**config.mk**
```make
export PLATFORM = asap7
export DESIGN_NAME = mem_port_arbiter
export DESIGN_NICKNAME = d
export VERILOG_FILES = /design/src/rtl/mem_port_arbiter.sv
export SDC_FILE = /design/constraint.sdc
export NUM_CORES = 1
export LEC_CHECK = 0
export CORE_MARGIN = 1.5
export CORE_UTILIZATION = 55
export CORNER = TC
export CTS_BUF_LIST = BUFx8_ASAP7_75t_R
export DETAILED_ROUTE_END_ITERATION = 6
export DONT_BUFFER_PORTS = 1
export GPL_ROUTABILITY_DRIVEN = 0
export GPL_TIMING_DRIVEN = 0
export PLACE_DENSITY = 0.73
export SLEW_MARGIN = 20
export SYNTH_ARGS = -nofsm -noshare
export SYNTH_HDL_FRONTEND = slang
export SYNTH_SLANG_ARGS = --single-unit
```
**constraint.sdc**
```tcl
# times in ps, capacitances in fF
create_clock -name i_clk -period 410 [get_ports i_clk]
set_input_delay 61.5 -clock i_clk [delete_from_list [all_inputs] [get_ports i_clk]]
set_output_delay 61.5 -clock i_clk [all_outputs]
set_load 5 [all_outputs]
```
**src/rtl/mem_port_arbiter.sv**
```systemverilog
// mem_port_arbiter: shares one single-port word memory between the fetch
// client (0) and the load client (1). Requests are granted round-robin, the
// strobe is held until the memory answers, and a watchdog turns a stalled
// access into an error response.
module mem_port_arbiter #(
   parameter int ADDR_W         = 32,
   parameter int DATA_W         = 32,
   parameter int TIMEOUT_CYCLES = 15
) (
   input  logic              i_clk,
   input  logic              i_reset,
   input  logic              c0_req_valid,
   input  logic [ADDR_W-1:0] c0_req_addr,
   output logic              c0_req_ready,
   output logic              c0_resp_valid,
   output logic [DATA_W-1:0] c0_resp_data,
   output logic              c0_resp_err,
   input  logic              c1_req_valid,
   input  logic [ADDR_W-1:0] c1_req_addr,
   output logic              c1_req_ready,
   output logic              c1_resp_valid,
   output logic [DATA_W-1:0] c1_resp_data,
   output logic              c1_resp_err,
   output logic [ADDR_W-1:0] mem_req_addr,
   output logic              mem_req_stb,
   input  logic [DATA_W-1:0] mem_req_data,
   input  logic              mem_req_valid
);

   typedef enum logic [1:0] {S_IDLE, S_WAIT, S_RESP} state_t;

   localparam logic [7:0] TO_LAST = 8'(TIMEOUT_CYCLES - 1);

   // Watchdog counter increment that sticks at all-ones instead of wrapping.
   function automatic logic [7:0] sat_inc(input logic [7:0] v);
      return (v == 8'hFF) ? v : v + 8'd1;
   endfunction

   state_t            state_q, state_d;
   logic              last_grant_q, last_grant_d;
   logic [7:0]        cnt_q, cnt_d;
   logic [ADDR_W-1:0] addr_q, addr_d;
   logic              owner_q, owner_d;
   logic              err_q, err_d;
   logic [DATA_W-1:0] c0_data_q, c0_data_d;
   logic [DATA_W-1:0] c1_data_q, c1_data_d;

   logic gnt_valid;
   logic gnt_id;

   // Round-robin pick: a lone requester wins; on a tie the client not served last wins.
   always_comb begin
      gnt_valid = c0_req_valid | c1_req_valid;
      gnt_id    = 1'b0;
      if (c0_req_valid && c1_req_valid) gnt_id = ~last_grant_q;
      else if (c1_req_valid)            gnt_id = 1'b1;
   end

   // Next-state logic and all outputs, decoded from the current state.
   always_comb begin
      state_d      = state_q;
      last_grant_d = last_grant_q;
      cnt_d        = cnt_q;
      addr_d       = addr_q;
      owner_d      = owner_q;
      err_d        = err_q;
      c0_data_d    = c0_data_q;
      c1_data_d    = c1_data_q;
      c0_req_ready = 1'b0;
      c1_req_ready = 1'b0;
      mem_req_stb  = 1'b0;
      mem_req_addr = '0;
      case (state_q)
         S_IDLE: begin
            // Ready is masked while reset is held so nothing looks accepted.
            c0_req_ready = i_reset & gnt_valid & ~gnt_id;
            c1_req_ready = i_reset & gnt_valid & gnt_id;
            if (gnt_valid) begin
               addr_d       = gnt_id ? c1_req_addr : c0_req_addr;
               owner_d      = gnt_id;
               last_grant_d = gnt_id;
               cnt_d        = 8'd0;
               state_d      = S_WAIT;
            end
         end
         S_WAIT: begin
            mem_req_stb  = 1'b1;
            mem_req_addr = addr_q;
            // Memory data beats the watchdog when both happen together.
            if (mem_req_valid) begin
               if (owner_q) c1_data_d = mem_req_data;
               else         c0_data_d = mem_req_data;
               err_d   = 1'b0;
               state_d = S_RESP;
            end else if (cnt_q == TO_LAST) begin
               if (owner_q) c1_data_d = '0;
               else         c0_data_d = '0;
               err_d   = 1'b1;
               state_d = S_RESP;
            end else begin
               cnt_d = sat_inc(cnt_q);
            end
         end
         S_RESP: begin
            state_d = S_IDLE;
         end
         default: begin
            state_d = S_IDLE;
         end
      endcase
   end

   assign c0_resp_valid = (state_q == S_RESP) & ~owner_q;
   assign c1_resp_valid = (state_q == S_RESP) & owner_q;
   assign c0_resp_err   = c0_resp_valid & err_q;
   assign c1_resp_err   = c1_resp_valid & err_q;
   assign c0_resp_data  = c0_data_q;
   assign c1_resp_data  = c1_data_q;

   // State and datapath registers; reset abandons any access in flight.
   always_ff @(posedge i_clk) begin
      if (!i_reset) begin
         state_q      <= S_IDLE;
         last_grant_q <= 1'b1;
         cnt_q        <= 8'd0;
         addr_q       <= '0;
         owner_q      <= 1'b0;
         err_q        <= 1'b0;
         c0_data_q    <= '0;
         c1_data_q    <= '0;
      end else begin
         state_q      <= state_d;
         last_grant_q <= last_grant_d;
         cnt_q        <= cnt_d;
         addr_q       <= addr_d;
         owner_q      <= owner_d;
         err_q        <= err_d;
         c0_data_q    <= c0_data_d;
         c1_data_q    <= c1_data_d;
      end
   end

endmodule

```
# Word-level counts from Yosys, hierarchy flattened
# Index checks and enable logic that the tools add are counted.
# W data, S select, Z words.
dict set report op_classes {
  n_addsub 1
  eq_ne 9
  muxes 26
  bitwise 11
  reduce_logical 10
}
# cell n
set ops {}
lappend ops {{$mux W32} 10}
lappend ops {{$mux W8} 4}
lappend ops {{$pmux W8 S2} 1}
lappend ops {{$add A8 B1 Y8 const B} 1}
lappend ops {{$eq A8 B4 Y1 const B} 1}
lappend ops {{$eq A8 B8 Y1 const B} 1}
lappend ops {{$ne A2 B2 Y1 const B} 4}
lappend ops {{$and A1 B1 Y1} 7}
lappend ops {{$mux W1} 7}
lappend ops {{$mux W2} 3}
lappend ops {{$reduce_and A2 Y1} 3}
lappend ops {{$reduce_and A3 Y1} 2}
lappend ops {{$reduce_and A5 Y1} 1}
lappend ops {{$pmux W2 S2} 1}
lappend ops {{$reduce_bool A2 Y1} 2}
lappend ops {{$ne A3 B3 Y1 const B} 1}
lappend ops {{$not A1 Y1} 3}
lappend ops {{$eq A2 B1 Y1 const B} 1}
lappend ops {{$eq A2 B2 Y1 const B} 1}
lappend ops {{$logic_not A2 Y1} 1}
lappend ops {{$logic_and A1 B1 Y1} 1}
lappend ops {{$or A1 B1 Y1} 1}
dict set report word_totals {
  ff_bits 109
  input_bits 101
  output_inout_bits 103
  elab_cells 65
}

# Logic depth before layout (Yosys ltp)
# Gate-level depths: netlist of run 1.
dict set report depth {
  word_depth 5
  depth_mapped 8
  ltp_nobuf 6
}

# Least setup slack after synthesis of run 1
# No wires, ideal clock.
dict set report synth_path {
  path_kind {reg-to-reg}
  from {reg state_q[0]}
  to {reg c0_data_q[15] (netlist: c0_resp_data[15])}
  setup_time_ps 18.0
  t_arrival_ps 257.9
  required_time_ps 392.0
  slack_ps 134.2
  path_stages_with_launch 8
  path_buffers 2
  synth_period_minus_slack_ps 275.8
  cell_sequence {DFFHQNx1 INVx2 NAND2x2 INVx1 BUFx2 BUFx2 AND4x1 OA21x2}
}
dict set report synth_between {
  elab_chain_len 2
}
# item line
set synth_rtl {}
lappend synth_rtl {{from (decl)} 39} ;# state_t state_q, state_d;
lappend synth_rtl {{from (signal assigned)} 132} ;# state_q <= state_d;
lappend synth_rtl {{$eq A2 B1 Y1} 73} ;# case (state_q)
lappend synth_rtl {{$reduce_and A3 Y1 (no source line)} -}
lappend synth_rtl {{to (signal assigned)} 138} ;# c0_data_q <= c0_data_d;
lappend synth_rtl {{to (decl)} 45} ;# logic [DATA_W-1:0] c0_data_q, c0_data_d;
# No other way between the ends.
# A chain may end at the register's enable or synchronous reset.

# Worst setup path in the final report of run 1
dict set report layout_path {
  from {reg state_q[0]}
  to {out mem_req_stb}
}
dict set report layout_between {
  elab_chain_len 2
}
# item line
set layout_rtl {}
lappend layout_rtl {{$eq A2 B1 Y1} 73}
lappend layout_rtl {{$mux W1} 73}
lappend layout_rtl {{to (decl)} 25} ;# output logic mem_req_stb,
# No other way between the ends.

==> results.md, run 1 <==
* Synthesized flop and latch total at 109
* Lkg Pwr at 0.0712 uW
* Clock tree root driver cell: BUFx8
* Final hold viol count at 0
* Adder-cell area share of the yosys netlist at 0
* Post_cts resized at 0
* Clk sinks at 109
* Total routed wirelength at 1840 um
* Final number of setup-violating endpoints at 0
* Non-Filler Instances at 697
* Share of the synthesized area in the top cell type at 0.423
* Setup crit start kind: flop
* Htree depth at 3
* Area Overhead vs Synth at 6.21%
* Final-report max-slew violation count at 0
* Via count at 5618
* Port bufs at 0
* Crit path required time at 349 ps
* ANT cells at 0
* Via density at 8.06
* XOR/XNOR Fraction of Synth Area at 0
* Largest family of logic cells by synthesized area: compound AO/OA/AOI/OAI gates
* Total gr overflow at 0
* Dpl hpwl at 1430 um
* Slew Limit Headroom at 0.787
* Vias in the first global route at 5017
* Setup CP Type: reg2out
* RSZ-0062 raised after global routing: no
* Fmax at 2810 MHz
* Pwr/cell area at 8360 nW/um2
* Total track usage at 0.0977
* Final min period at 356 ps
* CP Max Fanout at 10
* First-pass GRT wire length at 2650 um
* Placed inst area at 77.6 um2
* Syn_area_per_cell at 0.126 um2
* Filler instances at 703
* Worst slew pin tran at 68.3 ps
* Min-Delay Path Depth at 1
* Post-Syn Area at 75.2 um2
* Max cap viols at 0
* CTS Buf Count at 9
* Fin crit share at 0.868
* Die area at 216 um2
* Count leader, synth: INVx1
* CP Data Arrival Time at 294 ps
* Hold crit path type: in2reg
* Leading area contributor after synthesis: DFFHQNx1
* CP Capture Type: output port
* Die width at 14.7 um
* Die Height at 14.7 um
* Setup_tns at 0 ps
* Status: completed
* Simple-Gate Fraction of Synth Area at 0.213
* # placed instances at 681
* Peak supply drop at 3.54 mV
* Ys flop type: DFFHQNx1
* Max Root-Sink Buffers at 2
* Largest net degree at the start of global routing at 18
* Clock Pin Slew Worst Setup and Hold Paths at 20 ps
* Number of DRC markers in iteration 0 at 122
* Post-synth ARST share at 0
* Post-route ant nets at 0
* Nets at 709
* Sequential share of the synthesized area at 0.423
* Core area at 132 um2
* Share of cells above drive strength 1 at 0.261
* Compound-cell area share of the yosys netlist at 0.239
* M4 wire len at 337 um
* Rows at 42
* Clock Skews at 3.14 ps
* Detailed Routing Iterations Pass 1 at 4
* Reg2Reg Depth at 7
* Post-route DRC at 0
* Worst skew pair latency at 56 ps
* Post-CTS Setup Repair Bufs at 0
* Post-CTS Hold Buffers at 0
* Routed length on M2 at 629 um
* WL M3 at 737 um
* Drt wl/cell at 2.64 um
* Cells after Synth at 597
* Synth warn at 1
* Ports at 204
* Yosys cell types at 32
* Area contributors post-synth: DFFHQNx1 42%, AND3x1 12%, AO222x2 7.4%, INVx1 6.5%, OA21x2 5.2%
* Design area at 79.8 um2
* Initial Util at 0.568
* CTS tree: built
* Core Util, Final at 0.604
* Most frequent cells after synthesis: 111 x INVx1, 109 x DFFHQNx1, 104 x AND3x1
* Syn_nets at 698
-- registers in the layout, summed over array words and instances (netlist names) --
register	count
addr_q	32
c0_resp_data	32
c1_resp_data	32
cnt_q	8
err_q	1
last_grant_q	1
owner_q	1
state_q	2
-- metal layers --
layer / GRT usage / share of wire / vias up
M1: - / - / 2099
M2: 0.201 / 0.34 / 2861
M3: 0.166 / 0.40 / 555
M4: 0.0752 / 0.18 / 101
M5: 0.0442 / 0.070 / 2
M6: 0 / 0.0016 / 0
M7: 0 / 0 / -
-- cell usage in the layout (no fill, tap or decap), drive strengths merged --
| cell | netlist | layout |
|---|---|---|
| INV | 112 | 118 |
| DFFHQN | 109 | 109 |
| AND3 | 104 | 104 |
| BUF | 58 | 68 |
| OA21 | 38 | 38 |
| AO21 | 34 | 34 |
| AND4 | 33 | 33 |
| AOI21 | 33 | 33 |
| AO222 | 32 | 32 |
| OR3 | 8 | 8 |
| AND2 | 7 | 7 |
| AO32 | 4 | 4 |
| NAND2 | 4 | 4 |
| NOR2 | 3 | 3 |
| OA211 | 3 | 3 |
| OR4 | 3 | 3 |
| NOR3 | 3 | 3 |
| OAI21 | 2 | 2 |
| AND5 | 2 | 2 |
| AOI211 | 2 | 2 |
| OR2 | 1 | 1 |
| OR5 | 1 | 1 |
| AO211 | 1 | 1 |
-- where the power goes --
part | internal [uW] | switching [uW] | total (uW) | leakage [uW]
sequential | 339 | 7.77 | 347 | 0.0242
clock | 89.5 | 109 | 199 | 0.00290
combinational | 44.3 | 77.1 | 121 | 0.0442
total | 473 | 194 | 667 | 0.0712
-- cells by family after synthesis --
group                  Yosys count
buffers and inverters          170
AND/OR/NAND/NOR                169
AO/OA/AOI/OAI                  149
flip-flops                     109
-- worst paths after layout --
kind / slack [ps] / start / endpoint
hold reg to reg: 55 / last_grant_q$_SDFFE_PN1P_ / last_grant_q$_SDFFE_PN1P_
setup reg to reg: 101 / state_q[0]$_SDFFE_PN0P_ / c0_resp_data[16]$_SDFFE_PN0P_
setup / recovery: 54 / state_q[0]$_SDFFE_PN0P_ / mem_req_stb
hold / removal: 16 / c0_req_addr[8] / addr_q[8]$_SDFFE_PN0P_
-- area by class of cell --
class,instances,area [um2],area share
flip-flops and latches,109,31.8,0.398
clock buffers,10,1.75,0.0219
well taps,84,2.45,0.0307
clock inverters,6,0.467,0.00584
plain buffers,58,4.52,0.0566
inverters,112,4.91,0.0616
multi-input cells,318,33.9,0.425
-- worst max-delay path: stages (launching register included) --
cell      delay (ps)
DFFHQNx1          67
INVx2             34
NAND2x2           27
INVx1             18
BUFx2             36
BUFx2             48
-- per-stage QoR --
| stage | total power (uW) | hold WS, ps | worst slack, ps |
|---|---|---|---|
| after floorplan | 467 | 52.0 | 134 |
| after global placement | 480 | 54.6 | 102 |
| after detailed placement | 481 | 55.1 | 99.7 |
| after CTS | 668 | 14.8 | 53.2 |
| after global routing | 682 | 13.2 | 43.4 |
| final | 667 | 15.9 | 54.3 |
(Power assumes the default switching activity.)
==> inputs of run 2 (changes only) <==
--- a/config.mk
+++ b/config.mk
@@ -5,15 +5,15 @@
 export SDC_FILE = /design/constraint.sdc
 export NUM_CORES = 1
 export LEC_CHECK = 0
+export BUFFER_PORTS_ARGS = -buffer_cell BUFx2_ASAP7_75t_R
 export CORE_MARGIN = 1.5
 export CORE_UTILIZATION = 55
 export CORNER = TC
 export CTS_BUF_LIST = BUFx8_ASAP7_75t_R
 export DETAILED_ROUTE_END_ITERATION = 6
-export DONT_BUFFER_PORTS = 1
 export GPL_ROUTABILITY_DRIVEN = 0
 export GPL_TIMING_DRIVEN = 0
-export PLACE_DENSITY = 0.73
+export PLACE_DENSITY = 0.86
 export SLEW_MARGIN = 20
 export SYNTH_ARGS = -nofsm -noshare
 export SYNTH_HDL_FRONTEND = slang
==> run 2 against run 1 <==
Critical path depth is 1 higher. Clock skew grew 0.83 ps. Combinational power increased by 25%. Sequential share of layout area down 6.2 points. Setup slack worse by 23 ps. Non-clock buffer count up 203.
==> results.md, run 2 (synthesis results as in run 1) <==
* Worst skew pair latency at 56 ps (about the same)
* Final hold viol count at 0 (unchanged)
* RSZ-0062 raised after global routing: no (unchanged)
* Share of cells above drive strength 1 at 0.445 (was 0.261)
* Post_cts resized at 0 (unchanged)
* Place WS at 90.2 ps (was 99.7 ps)
* Pwr/cell area at 7360 nW/um2 (was 8360 nW/um2)
* Fmax at 2640 MHz (was 2810 MHz)
* Core Util, Final at 0.715 (was 0.604)
* Final min period at 379 ps (was 356 ps)
* Setup_tns at 0 ps (unchanged)
* Post-CTS Hold Buffers at 0 (unchanged)
* Rows at 42 (unchanged)
* Final-report max-slew violation count at 0 (unchanged)
* Ports at 204 (unchanged)
* CP Capture Type: output port (unchanged)
* Commonest cells after routing, fill and taps aside: 249 x BUFx2, 111 x INVx1, 109 x DFFHQNx1 (was 112 x INVx1, 109 x DFFHQNx1, 104 x AND3x1)
* FF-to-FF End: c0_resp_data[18]$_SDFFE_PN0P_ (was c0_resp_data[16]$_SDFFE_PN0P_)
* Critical R2R Launch: state_q[0]$_SDFFE_PN0P_ (unchanged)
* Total gr overflow at 0 (unchanged)
* Most common cell after layout, fill and taps aside: BUFx2 (was INVx1)
* Largest net degree at the start of global routing at 17 (was 18)
* Worst slew pin tran at 57.4 ps (was 68.3 ps)
* Critical Path Max Stage Delay at 67 ps (about the same)
* Clock tree root driver cell: BUFx8 (unchanged)
* Via density at 7.29 (was 8.06)
* Die width at 14.7 um (unchanged)
* CP delay by family, top: buffers and inverters (unchanged)
* Internal cell power at 499 uW (was 473 uW)
* Clk sinks at 109 (unchanged)
* Final number of setup-violating endpoints at 0 (unchanged)
* Fin worst setup slack at 31.5 ps (was 54.3 ps)
* Sw frac at 0.283 (was 0.291)
* Slew Limit Headroom at 0.821 (was 0.787)
* Filler instances at 662 (was 703)
* Number of DRC markers in iteration 0 at 190 (was 122)
* Power share of the sequential group at 0.499 (was 0.520)
* Nets at 912 (was 709)
* Post-route ant nets at 0 (unchanged)
* Die Height at 14.7 um (unchanged)
* Detailed Routing Iterations Pass 1 at 4 (unchanged)
* Port bufs at 203 (was 0)
* Total track usage at 0.109 (was 0.0977)
* HP Start: c0_req_addr[6] (was c0_req_addr[8])
* Die area at 216 um2 (unchanged)
* Initial Util at 0.568 (unchanged)
* Setup crit start kind: flop (unchanged)
* CP Data Arrival Time at 317 ps (was 294 ps)
* Critical path cell sequence: INVx2 -> NAND2x2 -> INVx1 -> BUFx2 -> BUFx2 -> BUFx2 (was INVx2 -> NAND2x2 -> INVx1 -> BUFx2 -> BUFx2)
* Critical path's slowest cell: DFFHQNx1 (unchanged)
* Area Overhead vs Synth at 25.9% (was 6.21%)
* Min-Delay Path Depth at 2 (was 1)
* CP bufs+invs at 5 (was 4)
* Htree depth at 3 (unchanged)
* First-pass GRT wire length at 3030 um (was 2650 um)
* CP Max Fanout at 10 (unchanged)
* Fin crit share at 0.923 (was 0.868)
* Total routed wirelength at 1980 um (was 1840 um)
* Dpl hpwl at 1570 um (was 1430 um)
* Peak supply drop at 3.32 mV (was 3.54 mV)
* Switching Power at 197 uW (was 194 uW)
* Max cap viols at 0 (unchanged)
* Setup CP Type: reg2out (unchanged)
* Logic gate share of total power at 0.217 (was 0.182)
* Core area at 132 um2 (unchanged)
* Design area at 94.6 um2 (was 79.8 um2)
* Placed inst area at 92.4 um2 (was 77.6 um2)
* Vias in the first global route at 6053 (was 5017)
* Post-route DRC at 0 (unchanged)
* Clock share of power at 0.284 (was 0.298)
* Crit path required time at 349 ps (about the same)
* Lkg Pwr at 0.0909 uW (was 0.0712 uW)
* Clock Skews at 3.97 ps (was 3.14 ps)
* Hold endpoint: addr_q[6]$_SDFFE_PN0P_ (was addr_q[8]$_SDFFE_PN0P_)
* Total design power at 696 uW (was 667 uW)
* Status: completed (unchanged)
* ANT cells at 0 (unchanged)
* Hold crit path type: in2reg (unchanged)
* Post-CTS Setup Repair Bufs at 0 (unchanged)
* Max Root-Sink Buffers at 2 (unchanged)
* Clock Pin Slew Worst Setup and Hold Paths at 19 ps (was 20 ps)
* CTS Buf Count at 9 (unchanged)
* CTS tree: built (unchanged)
* Cell mode on critical path: BUFx2 (unchanged)
* Reg2Reg Depth at 7 (unchanged)
* Flop-to-flop setup slack at 114 ps (was 101 ps)
* Via count at 6556 (was 5618)
* Drt wl/cell at 2.20 um (was 2.64 um)
[run 2: cell type report]
| type | count | area, um2 | share of cell area |
|---|---|---|---|
| clock inverter | 4 | 0.277 | 0.00293 |
| inverter | 112 | 4.91 | 0.0519 |
| sequential | 109 | 31.8 | 0.336 |
| tap | 84 | 2.45 | 0.0259 |
| clock buffer | 11 | 1.92 | 0.0203 |
| multi-input combinational | 318 | 33.9 | 0.359 |
| timing repair buffer | 203 | 14.8 | 0.156 |
| buffer | 58 | 4.52 | 0.0478 |
[run 2: how the worst max path moves through the flow]
| stage | start | endpoint | slack [ps] | depth (start not counted) |
|---|---|---|---|---|
| CTS | state_q[0]$_SDFFE_PN0P_ | mem_req_stb | 29 | 6 |
| global route | state_q[0]$_SDFFE_PN0P_ | mem_req_stb | 19 | 6 |
| finish | state_q[0]$_SDFFE_PN0P_ | mem_req_stb | 31 | 6 |
| global placement | state_q[0]$_SDFFE_PN0P_ | mem_req_stb | 94 | 6 |
| detailed placement | state_q[0]$_SDFFE_PN0P_ | mem_req_stb | 90 | 6 |
| floorplan | state_q[0]$_SDFFE_PN0P_ | c0_resp_data[15]$_SDFFE_PN0P_ | 134 | 7 |
[run 2: per-layer routing]
| layer | routed length, um | global-route usage | vias up |
|---|---|---|---|
| M3 | 854 | 0.197 | 623 |
| M2 | 653 | 0.230 | 3332 |
| M5 | 83 | 0.0325 | 0 |
| M1 | - | - | 2504 |
| M6 | 0 | 0 | 0 |
| M4 | 387 | 0.0799 | 97 |
| M7 | 0 | 0 | - |
[run 2: metrics by stage]
| stage | cells | hold WS, ps |
|---|---|---|
| after detailed placement | 884 | 53.6 |
| final | 899 | 33.7 |
| after global placement | 884 | 53.3 |
| after CTS | 899 | 32.4 |
| after floorplan | 597 | 52.0 |
| after global routing | 899 | 30.9 |
[run 2: power groups by stage]
stage | registers, uW | logic (uW) | clock network (uW)
4_1_cts | 348 | 151 | 198
5_1_grt | 348 | 157 | 206
3_3_place_gp | 360 | 148 | 0
2_1_floorplan | 359 | 109 | 0
3_5_place_dp | 360 | 150 | 0
6_report | 348 | 151 | 197
[run 2: worst reg2reg max path, delay by kind of cell (launching register included)]
family,cells,stage delay [ps]
compound gates,1,23
buf+inv,4,130
flops,1,67
simple gates,2,65
==> inputs of run 3 (changes only) <==
--- a/config.mk
+++ b/config.mk
@@ -5,6 +5,7 @@
 export SDC_FILE = /design/constraint.sdc
 export NUM_CORES = 1
 export LEC_CHECK = 0
+export ABC_AREA = 1
 export BUFFER_PORTS_ARGS = -buffer_cell BUFx2_ASAP7_75t_R
 export CORE_MARGIN = 1.5
 export CORE_UTILIZATION = 55
@@ -13,7 +14,7 @@
 export DETAILED_ROUTE_END_ITERATION = 6
 export GPL_ROUTABILITY_DRIVEN = 0
 export GPL_TIMING_DRIVEN = 0
-export PLACE_DENSITY = 0.86
+export PLACE_DENSITY = 0.85
 export SLEW_MARGIN = 20
 export SYNTH_ARGS = -nofsm -noshare
 export SYNTH_HDL_FRONTEND = slang
==> run 3 against run 2 <==
Non-clock buffer count is the same. Design area grew 11%. Worst hold slack lost 11 ps. Combinational power grew 13%. Global-route usage shrank 0.49 points. Via count grew 4.8%. Total power grew 0.79%. Sequential share of layout area shrank 3.2 points. Die area grew 11%. Critical endpoint is now c0_req_ready.
==> results.md, run 3 <==
* Status: completed (unchanged)
* Sequential share of the synthesized area at 0.372 (was 0.423)
* Clock Pin Slew Worst Setup and Hold Paths at 20 ps (was 19 ps)
* Drt wl/cell at 2.03 um (was 2.20 um)
* ANT cells at 0 (unchanged)
* Final number of setup-violating endpoints at 0 (unchanged)
* Pwr/cell area at 6700 nW/um2 (was 7360 nW/um2)
* Routed length on M2 at 746 um (was 653 um)
* Logic gate share of total power at 0.243 (was 0.217)
* Total design power at 702 uW (was 696 uW)
* Synth warn at 1 (unchanged)
* Leading area contributor after synthesis: DFFHQNx1 (unchanged)
* Peak supply drop at 2.28 mV (was 3.32 mV)
* Die width at 15.5 um (was 14.7 um)
* Clock tree root driver cell: BUFx8 (unchanged)
* Compound-cell area share of the yosys netlist at 0.315 (was 0.239)
* Simple-Gate Fraction of Synth Area at 0.164 (was 0.213)
* Adder-cell area share of the yosys netlist at 0 (unchanged)
* Total track usage at 0.104 (was 0.109)
* CTS tree: built (unchanged)
* Ports at 204 (unchanged)
* Critical path's slowest cell: DFFHQNx1 (unchanged)
* Ys flop type: DFFHQNx1 (unchanged)
* Post-CTS Setup Repair Bufs at 0 (unchanged)
* Final hold viol count at 0 (unchanged)
* Final-report max-slew violation count at 0 (unchanged)
* Post-synth ARST share at 0 (unchanged)
* Internal cell power at 481 uW (was 499 uW)
* Lkg Pwr at 0.0956 uW (was 0.0909 uW)
* Place WS at 90.2 ps (about the same)
* Worst slew pin tran at 98.9 ps (was 57.4 ps)
* Fmax at 2620 MHz (was 2640 MHz)
* Critical path cell sequence: BUFx6f -> NAND2x1 -> AOI21x1 -> INVx1 -> NOR3x2 -> BUFx3 -> BUFx2 (was INVx2 -> NAND2x2 -> INVx1 -> BUFx2 -> BUFx2 -> BUFx2)
* Total gr overflow at 0 (unchanged)
* Non-Filler Instances at 1017 (was 899)
* Worst skew pair latency at 55 ps (was 56 ps)
* RSZ-0062 raised after global routing: no (unchanged)
* Initial Util at 0.566 (was 0.568)
* Clock Skews at 3.61 ps (was 3.97 ps)
* Commonest cells after routing, fill and taps aside: 246 x BUFx2, 175 x INVx1, 109 x DFFHQNx1 (was 249 x BUFx2, 111 x INVx1, 109 x DFFHQNx1)
* XOR/XNOR Fraction of Synth Area at 0.00188 (was 0)
* Fin crit share at 0.931 (was 0.923)
* Via density at 6.76 (was 7.29)
* Post-Syn Area at 85.4 um2 (was 75.2 um2)
* Synthesized flop and latch total at 109 (unchanged)
* Hold crit path type: in2reg (unchanged)
* Area contributors post-synth: DFFHQNx1 37%, OAI21x1 14%, AOI21x1 11%, INVx1 9.0%, OR4x1 7.7% (was DFFHQNx1 42%, AND3x1 12%, AO222x2 7.4%, INVx1 6.5%, OA21x2 5.2%)
* M4 wire len at 333 um (was 387 um)
* CP delay by family, top: buffers and inverters (unchanged)
* CP Data Arrival Time at 320 ps (was 317 ps)
* Setup CP Type: reg2out (unchanged)
* M3 Use GR at 0.193 (was 0.197)
* Setup crit start kind: flop (unchanged)
* Syn_area_per_cell at 0.120 um2 (was 0.126 um2)
* M4 GRT Util at 0.0714 (was 0.0799)
* Most common cell after layout, fill and taps aside: BUFx2 (unchanged)
* Clock share of power at 0.265 (was 0.284)
* First-pass GRT wire length at 3280 um (was 3030 um)
* Die Height at 15.5 um (was 14.7 um)
* Critical Path Max Stage Delay at 55 ps (was 67 ps)
* Syn_nets at 813 (was 698)
* Fin worst setup slack at 28.4 ps (was 31.5 ps)
* Share of cells above drive strength 1 at 0.315 (was 0.445)
* Setup_tns at 0 ps (unchanged)
* Core Util, Final at 0.694 (was 0.715)
* Dpl hpwl at 1660 um (was 1570 um)
* Post-route DRC at 0 (unchanged)
* Post_cts resized at 0 (unchanged)
* Die area at 239 um2 (was 216 um2)
* Sw frac at 0.314 (was 0.283)
* Yosys cell types at 24 (was 32)
* WL M3 at 910 um (was 854 um)
* Final min period at 382 ps (was 379 ps)
* Nets at 1027 (was 912)
* Count leader, synth: INVx1 (unchanged)
* Htree depth at 3 (unchanged)
* CP Max Fanout at 10 (unchanged)
* Via count at 6870 (was 6556)
* Gr busiest metal: M2 (unchanged)
* Vias in the first global route at 6474 (was 6053)
* Slew Limit Headroom at 0.691 (was 0.821)
* Max cap viols at 0 (unchanged)
* Switching Power at 220 uW (was 197 uW)
* M2 Use GR at 0.221 (was 0.230)
* CP Capture Type: output port (unchanged)
* Number of DRC markers in iteration 0 at 145 (was 190)
* CTS Buf Count at 9 (unchanged)
* Share of the synthesized area in the top cell type at 0.372 (was 0.423)
* Cells after Synth at 712 (was 597)
* Detailed Routing Iterations Pass 1 at 4 (unchanged)
* Area Overhead vs Synth at 22.7% (was 25.9%)
* Total routed wirelength at 2070 um (was 1980 um)
* Crit path required time at 349 ps (about the same)
* Post-CTS Hold Buffers at 0 (unchanged)
* Clk sinks at 109 (unchanged)
* Rows at 45 (was 42)
* # placed instances at 1005 (was 884)
* CP bufs+invs at 4 (was 5)
* Core area at 151 um2 (was 132 um2)
* Largest family of logic cells by synthesized area: compound AO/OA/AOI/OAI gates (unchanged)
* Largest net degree at the start of global routing at 16 (was 17)
* Power share of the sequential group at 0.492 (was 0.499)
* Post-route ant nets at 0 (unchanged)
* Port bufs at 203 (unchanged)
* Most frequent cells after synthesis: 175 x INVx1, 109 x DFFHQNx1, 106 x OAI21x1 (was 111 x INVx1, 109 x DFFHQNx1, 104 x AND3x1)
* Max Root-Sink Buffers at 2 (unchanged)
==> run 3: changes by cell type in the layout (fill, tap and decap cells not counted), moves of 33 or more <==
cell	previous run	this run
AND4x1	33	0
AND3x1	104	37
INVx1	111	175
OAI21x1	2	106
OR4x1	2	64
OA21x2	38	4
AOI21x1	33	79
==> run 3: worst paths after layout <==
kind                           start                      end  slack [ps]  cells past startpoint
min                  c0_req_addr[13]  addr_q[13]$_SDFFE_PN0P_          23                      3
max          state_q[1]$_SDFFE_PN0P_             c0_req_ready          28                      7
max reg2reg    cnt_q[0]$_SDFFE_PN0P_    cnt_q[5]$_SDFFE_PN0P_         106                      6
min reg2reg       err_q$_SDFFE_PN0P_       err_q$_SDFFE_PN0P_          54                      1
==> run 3: cells by family (layout without fill, tap and decap cells) <==
logic type | Yosys count | count (layout)
XOR/XNOR | 1 | 1
AO/OA/AOI/OAI | 224 | 224
flip-flops | 109 | 109
buffers and inverters | 237 | 452
AND/OR/NAND/NOR | 141 | 141
==> run 3: layout make-up <==
| class | instances | area [um2] |
|---|---|---|
| buffer | 58 | 4.58 |
| clock buffer | 10 | 1.75 |
| clock inverter | 2 | 0.160 |
| fill | 875 | 46.2 |
| inverter | 179 | 7.92 |
| multi-input combinational | 366 | 41.1 |
| sequential | 109 | 31.8 |
| tap | 90 | 2.62 |
| timing repair buffer | 203 | 14.8 |
==> run 3: layer usage <==
| metal | vias up | part of all wire |
|---|---|---|
| M1 | 2750 | - |
| M2 | 3561 | 0.36 |
| M3 | 471 | 0.44 |
| M4 | 88 | 0.16 |
| M5 | 0 | 0.036 |
| M6 | 0 | 0 |
| M7 | - | 0 |
==> run 3: power by group through the flow <==
stage,Sequential [uW],Clock [uW],Combinational (uW)
final,345,186,171
after global routing,345,195,179
after global placement,357,0,170
after CTS,346,187,171
after detailed placement,357,0,171
after floorplan,357,0,126
==> run 3: stage by stage <==
step                      cell area [um2]  hold slack (ps)
final                                 105             22.6
after global routing                  105             21.0
after CTS                             105             22.1
after detailed placement              103             53.7
after global placement                103             53.7
after floorplan                      85.4             51.4
==> run 3: tightest hold or removal path, cell delays in order <==
cell and delay, ps:
BUFx2 15, INVx1 8, OAI21x1 8
